### config.mk
export PLATFORM = asap7
export DESIGN_NAME = serial_subtractor4_flat
export DESIGN_NICKNAME = d
export VERILOG_FILES = /design/src/rtl/serial_subtractor4_if.sv /design/src/rtl/serial_subtractor4.sv /design/src/flat_wrapper.sv
export SDC_FILE = /design/constraint.sdc
export NUM_CORES = 1
export LEC_CHECK = 0
export BUFFER_PORTS_ARGS = -buffer_cell BUFx2_ASAP7_75t_R
export CAP_MARGIN = 10
export CORE_MARGIN = 1.2
export CORE_UTILIZATION = 42
export CORNER = BC
export CTS_CLUSTER_SIZE = 8
export DETAILED_ROUTE_END_ITERATION = 16
export GPL_ROUTABILITY_DRIVEN = 0
export MAX_ROUTING_LAYER = M5
export PLACE_DENSITY = 0.65
export RECOVER_POWER = 25
export SLEW_MARGIN = 10
export SYNTH_ARGS = -nofsm -noshare
export SYNTH_HDL_FRONTEND = slang
export SYNTH_SLANG_ARGS = --single-unit
### constraint.sdc
# times in ps, capacitances in fF
create_clock -name clk -period 200 [get_ports clk]
set_input_delay 20 -clock clk [delete_from_list [all_inputs] [get_ports clk]]
set_output_delay 20 -clock clk [all_outputs]
set_load 3 [all_outputs]
### src/rtl/serial_subtractor4_if.sv
// Handshake and data bundle for the bit-serial subtractor.
// master drives requests/operands/ack; slave returns status and result.
interface serial_subtractor4_if #(
    parameter int WIDTH = 4
);
    logic             start;
    logic [WIDTH-1:0] a;
    logic [WIDTH-1:0] b;
    logic             bin;
    logic             ack;
    logic             ready;
    logic             done;
    logic [WIDTH-1:0] d;
    logic             bout;
    logic             zero;

    modport master (
        output start, a, b, bin, ack,
        input  ready, done, d, bout, zero
    );

    modport slave (
        input  start, a, b, bin, ack,
        output ready, done, d, bout, zero
    );
endinterface

### src/rtl/serial_subtractor4.sv
// Bit-serial subtractor: D = A - B - Bin, one bit per clock, LSB first.
// A single full-subtractor cell feeds a borrow flop; the result is shifted
// in from the MSB side and published to d/bout/zero only when complete,
// so the outputs stay stable across IDLE and the next RUN.
module serial_subtractor4 #(
    parameter int WIDTH = 4
) (
    input  logic                 clk,
    input  logic                 rst,
    serial_subtractor4_if.slave  bus
);
    localparam int CW = $clog2(WIDTH);

    typedef enum logic [1:0] {
        IDLE = 2'b00,
        RUN  = 2'b01,
        DONE = 2'b10
    } state_t;

    state_t           state;
    logic [WIDTH-1:0] a_sh;
    logic [WIDTH-1:0] b_sh;
    logic [WIDTH-1:0] r_sh;
    logic [CW-1:0]    cnt;
    logic             borrow;
    logic [WIDTH-1:0] d_q;
    logic             bout_q;
    logic             zero_q;

    logic             bit_a;
    logic             bit_b;
    logic             diff;
    logic             borrow_next;
    logic [WIDTH-1:0] r_next;
    logic             last;
    logic             accept;

    // Full-subtractor cell on the current LSBs plus the carried borrow.
    always_comb begin
        bit_a       = a_sh[0];
        bit_b       = b_sh[0];
        diff        = bit_a ^ bit_b ^ borrow;
        borrow_next = (~bit_a & bit_b) | (~bit_a & borrow) | (bit_b & borrow);
        r_next      = {diff, r_sh[WIDTH-1:1]};
        last        = (cnt == CW'(WIDTH - 1));
        // New request is taken in IDLE, or in DONE when the result is acked
        // in the same cycle (back-to-back, Ready never asserts).
        accept      = bus.start && ((state == IDLE) || ((state == DONE) && bus.ack));
    end

    // Control FSM plus datapath shift registers and result registers.
    always_ff @(posedge clk or posedge rst) begin
        if (rst) begin
            state  <= IDLE;
            a_sh   <= '0;
            b_sh   <= '0;
            r_sh   <= '0;
            cnt    <= '0;
            borrow <= 1'b0;
            d_q    <= '0;
            bout_q <= 1'b0;
            zero_q <= 1'b0;
        end else if (accept) begin
            a_sh   <= bus.a;
            b_sh   <= bus.b;
            borrow <= bus.bin;
            cnt    <= '0;
            state  <= RUN;
        end else begin
            case (state)
                IDLE: ;
                RUN: begin
                    a_sh   <= a_sh >> 1;
                    b_sh   <= b_sh >> 1;
                    r_sh   <= r_next;
                    borrow <= borrow_next;
                    cnt    <= cnt + CW'(1);
                    if (last) begin
                        d_q    <= r_next;
                        bout_q <= borrow_next;
                        zero_q <= (r_next == '0);
                        state  <= DONE;
                    end
                end
                DONE: begin
                    if (bus.ack) state <= IDLE;
                end
                default: state <= IDLE;
            endcase
        end
    end

    assign bus.ready = (state == IDLE);
    assign bus.done  = (state == DONE);
    assign bus.d     = d_q;
    assign bus.bout  = bout_q;
    assign bus.zero  = zero_q;
endmodule

### src/flat_wrapper.sv
// flat-port wrapper written by rule: the top's interface ports become plain ports
module serial_subtractor4_flat 
#(
    parameter int WIDTH = 4
)
  (clk, rst, bus_start, bus_a, bus_b, bus_bin, bus_ack, bus_ready, bus_done, bus_d, bus_bout, bus_zero);
  serial_subtractor4_if #(.WIDTH(WIDTH)) bus_i ();
  input  logic clk;
  input  logic rst;
  input wire logic [$bits(bus_i.start)-1:0] bus_start;
  input wire logic [$bits(bus_i.a)-1:0] bus_a;
  input wire logic [$bits(bus_i.b)-1:0] bus_b;
  input wire logic [$bits(bus_i.bin)-1:0] bus_bin;
  input wire logic [$bits(bus_i.ack)-1:0] bus_ack;
  output wire logic [$bits(bus_i.ready)-1:0] bus_ready;
  output wire logic [$bits(bus_i.done)-1:0] bus_done;
  output wire logic [$bits(bus_i.d)-1:0] bus_d;
  output wire logic [$bits(bus_i.bout)-1:0] bus_bout;
  output wire logic [$bits(bus_i.zero)-1:0] bus_zero;
  assign bus_i.start = bus_start;
  assign bus_i.a = bus_a;
  assign bus_i.b = bus_b;
  assign bus_i.bin = bus_bin;
  assign bus_i.ack = bus_ack;
  assign bus_ready = bus_i.ready;
  assign bus_done = bus_i.done;
  assign bus_d = bus_i.d;
  assign bus_bout = bus_i.bout;
  assign bus_zero = bus_i.zero;
  serial_subtractor4 #(.WIDTH(WIDTH)) u_core (.clk(clk), .rst(rst), .bus(bus_i));
endmodule
Word level (Yosys, flattened, before mapping)
Cells that the tools add are included.

cells by class
  $add $sub $neg = 1
  equal/unequal tests = 6
  muxes and demuxes = 12
  bitwise operators = 9
  reductions and logical operators = 9

operators by type and width
  cell                                                    count
  two-way mux 4 bit                                       4
  two-way mux 2 bit                                       5
  case mux 2 bit (3 select lines)                         1
  AND reduction 3 bit                                     2
  == test 2 bit (second input constant)                   2
  zero test 4 bit                                         1
  bitwise AND 1 bit                                       3
  inequality test 3 x 1 -> 1 bit (second input constant)  1
  inequality test 3 x 2 -> 1 bit (second input constant)  1
  adder 2 x 1 -> 2 bit (second input constant)            1
  == test 2 x 1 -> 1 bit (second input constant)          1
  logical AND 1 bit                                       2
  zero test 2 bit                                         1
  two-way mux 1 bit                                       2
  inequality test 2 x 1 -> 1 bit (second input constant)  1
  inverter 1 bit                                          2
  OR 1 bit                                                2
  AND reduction 2 bit                                     1
  nonzero test 2 bit                                      1
  bitwise XOR 1 bit                                       2
  logical OR 1 bit                                        1

word-level totals
  register bits = 23
  bits of input ports = 13
  output and inout port bits = 8
  logic and storage cells = 46

Logic depth before layout (Yosys ltp)
Gate-level depths: netlist of the first run.

  depth in word-level cells = 6
  gate-level depth with buffers = 5

Least setup slack after synthesis of the first run
No wires, ideal clock.

  path type = flip-flop to flip-flop
  start = register u_core.a_sh[0]
  end = register u_core.zero_q, in the netlist u_core.bus.zero
  setup time = 14.7 ps
  arrival time = 132.9 ps
  data required time = 185.3 ps
  setup slack = 52.5 ps
  cell stages (with the launch flop) = 5
  buffers on the path = 0
  period minus slack after synthesis = 147.5 ps
  path through = DFFASRHQNx1 -> FAx1 -> INVx1 -> AND4x1 -> OA21x2

between the ends
  longest elaborated chain between the ends = 3

ends and longest elaborated chain
  element                         line                      RTL
  start: declaration              serial_subtractor4.sv:21  logic [WIDTH-1:0] a_sh;
  start signal: assignment        serial_subtractor4.sv:64  a_sh <= bus.a;
  start signal: assignment        serial_subtractor4.sv:73  a_sh <= a_sh >> 1;
  bitwise XOR 1 bit (2 in a row)  serial_subtractor4.sv:42  diff = bit_a ^ bit_b ^ borrow;
  via u_core.diff                 serial_subtractor4.sv:32  logic diff;
  zero test 4 bit                 serial_subtractor4.sv:81  zero_q <= (r_next == '0);
  end signal: assignment          serial_subtractor4.sv:81
  end: declaration                serial_subtractor4.sv:28  logic zero_q;

The timed path passes the listed nets, and every way through them passes these cells.
A chain may end at the register's enable or synchronous reset.

Worst setup path in the final report of the first run
  start = register u_core.state[1]
  end = output bus_done

between the ends
  longest elaborated chain between the ends = 1

ends and longest elaborated chain
  element                   line                      RTL
  start: declaration        serial_subtractor4.sv:20  state_t state;
  start signal: assignment  serial_subtractor4.sv:54  state <= IDLE;
  start signal: assignment  serial_subtractor4.sv:68  state <= RUN;
  start signal: assignment  serial_subtractor4.sv:82  state <= DONE;
  == test 2 bit             serial_subtractor4.sv:94  assign bus.done = (state == DONE);
  end: declaration          flat_wrapper.sv:16        output wire logic [$bits(bus_i.done)-1:0] bus_done;

No other way between the ends.

==> reports/results.txt, run 1 <==
Hold path startpoint: bus_a[1]
Register-to-register setup slack: 27 ps
Req. time, crit path: 180 ps
Crit Reg-Reg Endpoint: u_core.state[1]$_DFFE_PP0P_
M3 wire length: 141 um
Layout Nets: 179
Routed vias/inst: 5.79
P_int: 0.000604 W
Total power: 0.00103 W
GRT Residual Overflow: 0
H-tree Lvls: 1
Peak VDD IR: 11.1 mV
Post-route cell area: 22.1 um^2
Clock power frac: 9.0%
Worst r2r src: u_core.state[1]$_DFFE_PP0P_
Number of cells on the worst reg-to-reg path: 3
Crit end category: output pin
Post-synth cell types: 22
Hold_ws: 3.55 ps
Die Wd: 8.99 um
Cts bufs inserted: 3
Starting Density: 45.0%
DR vias: 1,216
HPWL Detailed: 236 um
Switch share: 41.1%
PortBufs: 20
# diodes: 0
Hold/Removal Path Class: input pin to flop
# fillers: 227
Clock sinks: 22
Slew @ Worst Pin: 136 ps
Commonest non-fill, non-tap cell in the layout: BUFx2
Buf/Inv on CP: 2
Final Cycle Share: 92.3%
Pleak: 9.70 nW
Pwr per Cell Area: 46,500 nW/um^2
Hold Crit Endpoint: u_core.a_sh[1]$_DFFE_PP0P_
Setup ws final: 15.4 ps
NetSw: 0.000422 W
Die height: 8.99 um
Share of the synthesized area in the top cell type: 45.7%
Crit path arrival time: 165 ps
DRC viols: 0
Clock Path Buffers: 2
Top post-synthesis cells by area: DFFASRHQNx1 (46%), AO31x2 (12%), AOI21x1 (5.1%)
Die ar.: 80.8 um^2
Crit Path Max Fanout: 11
Ports: 21
Placed inst area: 21.5 um^2
Total Routed Length: 306 um
CTS tree: done
Total track usage: 6.56%
Clk_skew: 3.54 ps
Part of the power in combinational logic: 55.9%
Slowest-stage cell, CP: DFFASRHQNx1
Layout Area Growth over Synthesis: 21.0%
Setup CP Type: flop to output pin
Final Max Slew Viols: 0
Largest net degree at the start of global routing: 23
Yosys warning count: 1
#FFs+latches synth: 22
Top cell type by total area after synthesis: DFFASRHQNx1
Syn Inst Count: 122
Crit-path cells: INVx2 -> AND2x2 -> BUFx2
Layout cell share with drive strength beyond 1: 32.3%
CTS root buf: BUFx2
Netlist Area Pre-Place: 18.2 um^2
M4 wire len: 23 um
Routed length on M2: 120 um
Rel. slew slack: 57.5%
Fmax: 5420 MHz
Max Cap Violations: 0
RSZ-0062 raised after global routing: false
Detail Route Antenna Nets: 0
FP Rows: 23
Vias in the first global route: 1,148
Wire per inst: 1.46 um
DR pass1 iterations: 2
Placeable Area: 40.6 um^2
Latest clock arrival within the worst-skew pair: 35 ps
Footprint of the multi-input gates: 8.02 um^2
Place WS: 29.9 ps
Avg Synthesized Cell Area: 0.150 um^2
Status: completed
Number of instances resized during post-cts repair: 0
CP delay by family, top: flip-flops
Sequential-to-total area share from yosys stat: 45.7%
Hold Violations, Final: 0
First-pass GRT wire length: 511 um
Sequential cell area: 8.34 um^2
Initial DRC Count: 11
Clock transition at path regs: 28 ps
Fin crit period: 185 ps
Slowest Stage Delay on Critical Path: 65 ps
Final TNS setup: 0 ps
Commonest cells after routing, fill and taps aside: BUFx2 (26), DFFASRHQNx1 (22), TIEHIx1 (22), INVx1 (20), AND2x2 (10)
Endpoints failing setup: 0
Element type at the critical path start: flop
Reg power frac: 35.1%
Hold-critical path depth: 3
[power by group through the flow]
stage	Sequential (W)	Clock (W)	Combinational (W)
2_1_floorplan	0.000352	0	0.000516
3_3_place_gp	0.000364	0	0.000567
3_5_place_dp	0.000367	0	0.000571
4_1_cts	0.000360	0.0000944	0.000574
5_1_grt	0.000366	0.000100	0.000602
6_report	0.000360	0.0000926	0.000573
[synthesized netlist by cell type]
cell / number
AOI21x1: 8
INVx1: 20
FAx1: 1
AND2x2: 10
OAI21x1: 3
BUFx3: 2
AO31x2: 9
NAND2x1: 2
DFFASRHQNx1: 22
NOR2x1: 1
BUFx6f: 2
AO21x1: 9
OR3x1: 9
INVx2: 1
AND3x1: 5
BUFx2: 6
OR4x1: 1
AND4x1: 6
TIEHIx1: 1
AOI211x1: 2
OA211x2: 1
OA21x2: 1
[per-stage QoR]
stage          utilization [%]  cells
2_1_floorplan                -    143
3_3_place_gp              52.9    203
3_5_place_dp              52.9    203
4_1_cts                   54.2    209
5_1_grt                   54.4    210
6_report                  54.4    210
[flip-flops by register name, summed over array words and instances, names as in the netlist]
signal           cells
u_core.borrow        1
u_core.bus.bout      1
u_core.r_sh          3
u_core.bus.zero      1
u_core.state         2
u_core.b_sh          4
u_core.a_sh          4
u_core.cnt           2
u_core.bus.d         4
[how the worst max path moves through the flow]
stage,slack (ps),start,depth (start not counted),endpoint
2_1_floorplan,52,u_core.a_sh[0]$_DFFE_PP0P_,4,u_core.bus.zero$_DFFE_PP0P_
3_3_place_gp,31,u_core.state[1]$_DFFE_PP0P_,3,u_core.state[1]$_DFFE_PP0P_
3_5_place_dp,30,u_core.state[1]$_DFFE_PP0P_,3,u_core.state[1]$_DFFE_PP0P_
4_1_cts,16,u_core.state[1]$_DFFE_PP0P_,3,bus_done
5_1_grt,9,u_core.state[1]$_DFFE_PP0P_,3,bus_done
6_report,15,u_core.state[1]$_DFFE_PP0P_,3,bus_done
[cell type report]
class | instances | area share (%)
inverters | 21 | 4.23
clock buffers | 4 | 1.78
repair buffers | 27 | 9.45
well taps | 46 | 6.08
flip-flops and latches | 22 | 37.8
tie cells | 22 | 4.36
multi-input cells | 68 | 36.3
[layer usage]
layer  up-vias  part of all wire [%]  GRT usage, %
M1         466                     -             -
M2         669                    39          11.3
M3          57                    46          9.39
M4          24                   7.5          1.72
M5           0                   6.9          2.23
M6           0                     0             -
M7           -                     0             -
[tightest hold or removal path, stage by stage]
cell and delay, ps:
BUFx2 10, AND2x2 13, AO31x2 9
[logic make-up (layout without fill, tap and decap cells)]
| kind of cell | after synthesis | after routing | synth area share (%) |
|---|---|---|---|
| and+or+nand+nor | 34 | 34 | 16.9 |
| AOI/OAI and AO/OA | 33 | 33 | 26.0 |
| buffers and inverters | 31 | 52 | 10.1 |
| DFF | 22 | 22 | 45.7 |
| adders and majority gates | 1 | 1 | 1.12 |
| other | 1 | 22 | 0.240 |
[what timing repair did]
| item | 4_1_cts | 5_1_grt |
|---|---|---|
| setup buffers | 0 | 0 |
| endpoints found under the hold margin | 2 | 1 |
| hold buffers | 2 | 1 |
(Power assumes the default switching activity.)
==> run 2: changes to the inputs <==
--- a/config.mk
+++ b/config.mk
@@ -6,7 +6,6 @@
 export NUM_CORES = 1
 export LEC_CHECK = 0
 export BUFFER_PORTS_ARGS = -buffer_cell BUFx2_ASAP7_75t_R
-export CAP_MARGIN = 10
 export CORE_MARGIN = 1.2
 export CORE_UTILIZATION = 42
 export CORNER = BC
@@ -14,7 +13,7 @@
 export DETAILED_ROUTE_END_ITERATION = 16
 export GPL_ROUTABILITY_DRIVEN = 0
 export MAX_ROUTING_LAYER = M5
-export PLACE_DENSITY = 0.65
+export PLACE_DENSITY_LB_ADDON = 0.15
 export RECOVER_POWER = 25
 export SLEW_MARGIN = 10
 export SYNTH_ARGS = -nofsm -noshare
==> reports/results.txt, run 2 (synthesized netlist as in run 1, its figures left out) <==
Setup CP Type: flop to output pin
Number of cells on the worst reg-to-reg path: 3
Crit Reg-Reg Endpoint: u_core.a_sh[0]$_DFFE_PP0P_
DR vias: 1,233
RSZ-0062 raised after global routing: false
Clock transition at path regs: 25 ps
Starting Density: 45.0%
First-pass GRT wire length: 556 um
Hold/Removal Path Class: input pin to flop
CTS root buf: BUFx2
H-tree Lvls: 1
FP Rows: 23
M4 wire len: 23 um
Status: completed
Final Max Slew Viols: 0
Placeable Area: 40.6 um^2
PortBufs: 20
Die height: 8.99 um
DP Cell Count: 205
Worst r2r src: u_core.state[1]$_DFFE_PP0P_
Total power: 0.00101 W
# fillers: 217
Endpoints failing setup: 0
Initial DRC Count: 25
Slew @ Worst Pin: 139 ps
Cts bufs inserted: 3
Max Cap Violations: 0
Hold Violations, Final: 0
Total track usage: 7.13%
Wire per inst: 1.56 um
Final Cycle Share: 95.8%
# diodes: 0
Element type at the critical path start: flop
Commonest non-fill, non-tap cell in the layout: BUFx2
DRC viols: 0
Routed vias/inst: 5.84
Crit end category: output pin
Crit-path cells: INVx2 -> BUFx3 -> AND2x2 -> BUFx2
CP delay by family, top: flip-flops
HPWL Detailed: 254 um
Layout cell share with drive strength beyond 1: 32.7%
Clock sinks: 22
Clock Path Buffers: 2
Slowest Stage Delay on Critical Path: 69 ps
Layout Nets: 181
Footprint of the multi-input gates: 8.02 um^2
Req. time, crit path: 180 ps
Number of instances resized during post-cts repair: 0
Crit Path Max Fanout: 10
Pleak: 9.60 nW
Pwr per Cell Area: 45,800 nW/um^2
Peak VDD IR: 10.4 mV
Largest net degree at the start of global routing: 23
Register-to-register setup slack: 37 ps
Setup ws final: 8.49 ps
Hold-critical path depth: 3
Hold Crit Endpoint: u_core.b_sh[1]$_DFFE_PP0P_
Ports: 21
Die ar.: 80.8 um^2
Vias in the first global route: 1,237
Clk_skew: 3.13 ps
Commonest cells after routing, fill and taps aside: BUFx2 (26), DFFASRHQNx1 (22), TIEHIx1 (22), INVx1 (20), AND2x2 (10)
Setup repair bufs after CTS: 0
Rel. slew slack: 56.4%
DR pass1 iterations: 3
CTS tree: done
GRT Residual Overflow: 0
Hold path startpoint: bus_b[1]
Final cell count without fillers: 211
Buf/Inv on CP: 3
Total Routed Length: 329 um
Fmax: 5220 MHz
Slowest-stage cell, CP: DFFASRHQNx1
Hold_ws: 3.99 ps
Die Wd: 8.99 um
Sequential cell area: 8.34 um^2
Detail Route Antenna Nets: 0
Latest clock arrival within the worst-skew pair: 35 ps
Crit path arrival time: 172 ps
Routed length on M2: 130 um
M3 wire length: 157 um
Place WS: 40.4 ps
Final TNS setup: 0 ps
Layout Area Growth over Synthesis: 20.7%
Fin crit period: 192 ps
[run 2: routing by layer]
layer | vias to the layer above | share of wire, % | track usage [%]
M3 | 52 | 48 | 10.6
M4 | 15 | 7.0 | 1.25
M5 | 0 | 5.5 | 2.23
M7 | - | 0 | -
M1 | 469 | - | -
M2 | 697 | 40 | 12.5
M6 | 0 | 0 | -
[run 2: cell type report]
type	count	share of cell area, %
Clock buffer	3	0.993
Inverter	21	4.24
Multi-Input combinational cell	68	36.4
Sequential cell	22	37.9
Tap cell	46	6.09
Tie cell	22	4.37
Timing Repair Buffer	29	10.0
[run 2: worst reg2reg max path: stages (launching register included)]
cell         delay (ps)
DFFASRHQNx1          69
OA211x2              43
AND2x2               22
AO31x2               18
[run 2: stage by stage]
stage	instance area, um^2	utilization [%]
floorplan	19.2	-
global placement	21.6	53.2
detailed placement	21.6	53.2
CTS	21.9	54.1
global route	22.0	54.3
finish	22.0	54.3
[run 2: power by group]
group	internal, W	switching [W]	leakage (nW)
combinational	0.000273	0.000304	6.87
clock	0.0000206	0.0000483	0.130
sequential	0.000291	0.0000699	2.60
total	0.000585	0.000423	9.60
[run 2: timing repair]
action                                  CTS  global route
endpoints found under the setup margin    0             0
hold endpoints to repair                  2             1
hold buffers                              2             1
[run 2: worst max path at each step]
stage,cells past startpoint,from,end,slack [ps]
after global placement,3,u_core.state[1]$_DFFE_PP0P_,u_core.b_sh[0]$_DFFE_PP0P_,41
after floorplan,4,u_core.a_sh[0]$_DFFE_PP0P_,u_core.bus.zero$_DFFE_PP0P_,52
after CTS,4,u_core.state[1]$_DFFE_PP0P_,bus_done,8
after detailed placement,3,u_core.state[1]$_DFFE_PP0P_,u_core.a_sh[0]$_DFFE_PP0P_,40
final,4,u_core.state[1]$_DFFE_PP0P_,bus_done,8
after global routing,4,u_core.state[1]$_DFFE_PP0P_,bus_done,2
==> run 3: changes to the inputs <==
--- a/config.mk
+++ b/config.mk
@@ -5,6 +5,7 @@
 export SDC_FILE = /design/constraint.sdc
 export NUM_CORES = 1
 export LEC_CHECK = 0
+export ABC_AREA = 1
 export BUFFER_PORTS_ARGS = -buffer_cell BUFx2_ASAP7_75t_R
 export CORE_MARGIN = 1.2
 export CORE_UTILIZATION = 42
==> constraint.sdc (replaced) <==
# times in ps, capacitances in fF
create_clock -name clk -period 200 [get_ports clk]
set_input_delay 20 -clock clk [delete_from_list [all_inputs] [get_ports clk]]
set_output_delay 20 -clock clk [all_outputs]
set_load 1 [all_outputs]
==> reports/results.txt, run 3 <==
FP Rows: 23
DR pass1 iterations: 2
Wire per inst: 1.29 um
Total track usage: 6.44%
Crit Path Max Fanout: 11
Pwr per Cell Area: 39,900 nW/um^2
GRT Residual Overflow: 0
Routed vias/inst: 5.07
Cts bufs inserted: 3
Starting Density: 44.8%
Die ar.: 80.1 um^2
Setup ws final: 24.7 ps
Element type at the critical path start: flop
Top post-synthesis cells by area: DFFASRHQNx1 (46%), NAND2x1 (14%), NOR2x1 (9.7%)
Register-to-register setup slack: 25 ps
Sequential-to-total area share from yosys stat: 46.2%
DR vias: 1,135
Latest clock arrival within the worst-skew pair: 35 ps
Yosys warning count: 1
Detail Route Antenna Nets: 0
Commonest non-fill, non-tap cell in the layout: NAND2x1
Grt M4 use: 1.25%
Max Cap Violations: 0
Largest net degree at the start of global routing: 23
Die Wd: 8.95 um
Worst r2r src: u_core.state[0]$_DFFE_PP0P_
# diodes: 0
Peak VDD IR: 9.83 mV
Slowest-stage cell, CP: DFFASRHQNx1
Ports: 21
Layout Area Growth over Synthesis: 21.9%
Hold Crit Endpoint: u_core.state[1]$_DFFE_PP0P_
Hold path startpoint: bus_ack
Top_reg_cell synth: DFFASRHQNx1
Pleak: 9.41 nW
Netlist Area Pre-Place: 18.0 um^2
Initial DRC Count: 20
Req. time, crit path: 223 ps
CTS root buf: BUFx2
Status: completed
Post-synth cell types: 19
#FFs+latches synth: 22
Rel. slew slack: 56.2%
Hold-critical path depth: 4
Most Crowded Layer GR: M3
Place WS: 29.7 ps
Fin crit period: 175 ps
Critical Path Source: u_core.state[0]$_DFFE_PP0P_
Top cell type by total area after synthesis: DFFASRHQNx1
H-tree Lvls: 1
GR Util M2: 10.3%
Number of cells on the worst reg-to-reg path: 5
Hold/Removal Path Class: input pin to flop
Die height: 8.95 um
Slew @ Worst Pin: 140 ps
Total Routed Length: 289 um
Clock Path Buffers: 2
Final TNS setup: 0 ps
Final Cycle Share: 87.7%
Crit Reg-Reg Endpoint: u_core.a_sh[0]$_DFFE_PP0P_
Crit end category: flop
Async set-reset flop share out of synthesis: 100%
First-pass GRT wire length: 503 um
Fmax: 5700 MHz
Layout Nets: 194
RSZ-0062 raised after global routing: false
Clock transition at path regs: 27 ps
Crit path arrival time: 198 ps
GR Layer Usage M3: 10.4%
CTS tree: done
Setup CP Type: flop to flop
Syn Inst Count: 133
Hold Violations, Final: 0
Avg Synthesized Cell Area: 0.136 um^2
Share of the synthesized area in the top cell type: 46.2%
Commonest cells after routing, fill and taps aside: NAND2x1 (29), INVx1 (25), BUFx2 (25), DFFASRHQNx1 (22), TIEHIx1 (22)
Placeable Area: 40.2 um^2
Clock sinks: 22
Endpoints failing setup: 0
DRC viols: 0
PortBufs: 20
Crit-path cells: INVx1 -> NAND2x1 -> NOR2x1 -> NOR2x1 -> NAND2x1
HPWL Detailed: 216 um
Clk_skew: 2.91 ps
Most frequent cells after synthesis: NAND2x1 (29), INVx1 (25), DFFASRHQNx1 (22), NOR2x1 (20), OAI21x1 (10)
Final Max Slew Viols: 0
Number of instances resized during post-cts repair: 0
Layout cell share with drive strength beyond 1: 19.7%
Vias in the first global route: 1,128
Count leader, synth: NAND2x1
Slowest Stage Delay on Critical Path: 60 ps
==> run 3: worst max-delay path by stage <==
stage,end,cells after the start
after detailed placement,u_core.a_sh[0]$_DFFE_PP0P_,5
after floorplan,u_core.a_sh[0]$_DFFE_PP0P_,6
after global routing,u_core.a_sh[0]$_DFFE_PP0P_,5
final,u_core.a_sh[0]$_DFFE_PP0P_,5
after CTS,u_core.a_sh[0]$_DFFE_PP0P_,5
after global placement,u_core.borrow$_DFFE_PP0P_,5
==> run 3: cell type report <==
class / instances / area, um^2
clock buffer: 3 / 0.219
fill: 235 / 18.3
inverter: 28 / 1.28
multi-input combinational: 79 / 8.06
sequential: 22 / 8.34
tap: 46 / 1.34
tie: 22 / 0.962
timing repair buffer: 24 / 1.78
==> run 3: critical path, delay by kind of cell (launching register included) <==
family        cells  cell delay, ps
simple gates      4              76
flops             1              60
buf+inv           1              24
==> run 3: power by group <==
| group | internal, W | leakage, nW | switching [W] | total [W] |
|---|---|---|---|---|
| combinational | 0.000177 | 6.82 | 0.000302 | 0.000480 |
| sequential | 0.000267 | 2.47 | 0.0000605 | 0.000328 |
| clock | 0.0000206 | 0.130 | 0.0000493 | 0.0000700 |
==> run 3: cells by family after synthesis <==
group	count (synthesis)	share of synthesized area, %
AO/OA/AOI/OAI	15	9.22
adder cells (fa/ha/maj)	1	1.13
buffers and inverters	31	8.81
flip-flops	22	46.2
other	1	0.243
AND/OR/NAND/NOR	63	34.4
==> run 3: through the flow <==
step / util, % / power [W] / hold WS, ps / instance area (um^2) / instances
floorplan: - / 0.000749 / 22.5 / 19.0 / 154
global placement: 53.7 / 0.000809 / 35.3 / 21.6 / 219
detailed placement: 53.7 / 0.000816 / 35.8 / 21.6 / 219
CTS: 54.6 / 0.000884 / 2.82 / 22.0 / 224
global route: 54.6 / 0.000919 / 1.87 / 22.0 / 224
finish: 54.6 / 0.000877 / 3.35 / 22.0 / 224
==> run 3: what timing repair did <==
| action | CTS | global route |
|---|---|---|
| setup endpoints to repair | 0 | 0 |
| endpoints found under the hold margin | 2 | 0 |
| hold buffers | 2 | 0 |
| setup buffers | 0 | 0 |
==> run 3: routing by layer <==
metal  vias to the layer above  wire (um)
M7                           -          0
M1                         457          -
M2                         633        115
M4                          14         14
M3                          31        146
M6                           0          0
M5                           0         12
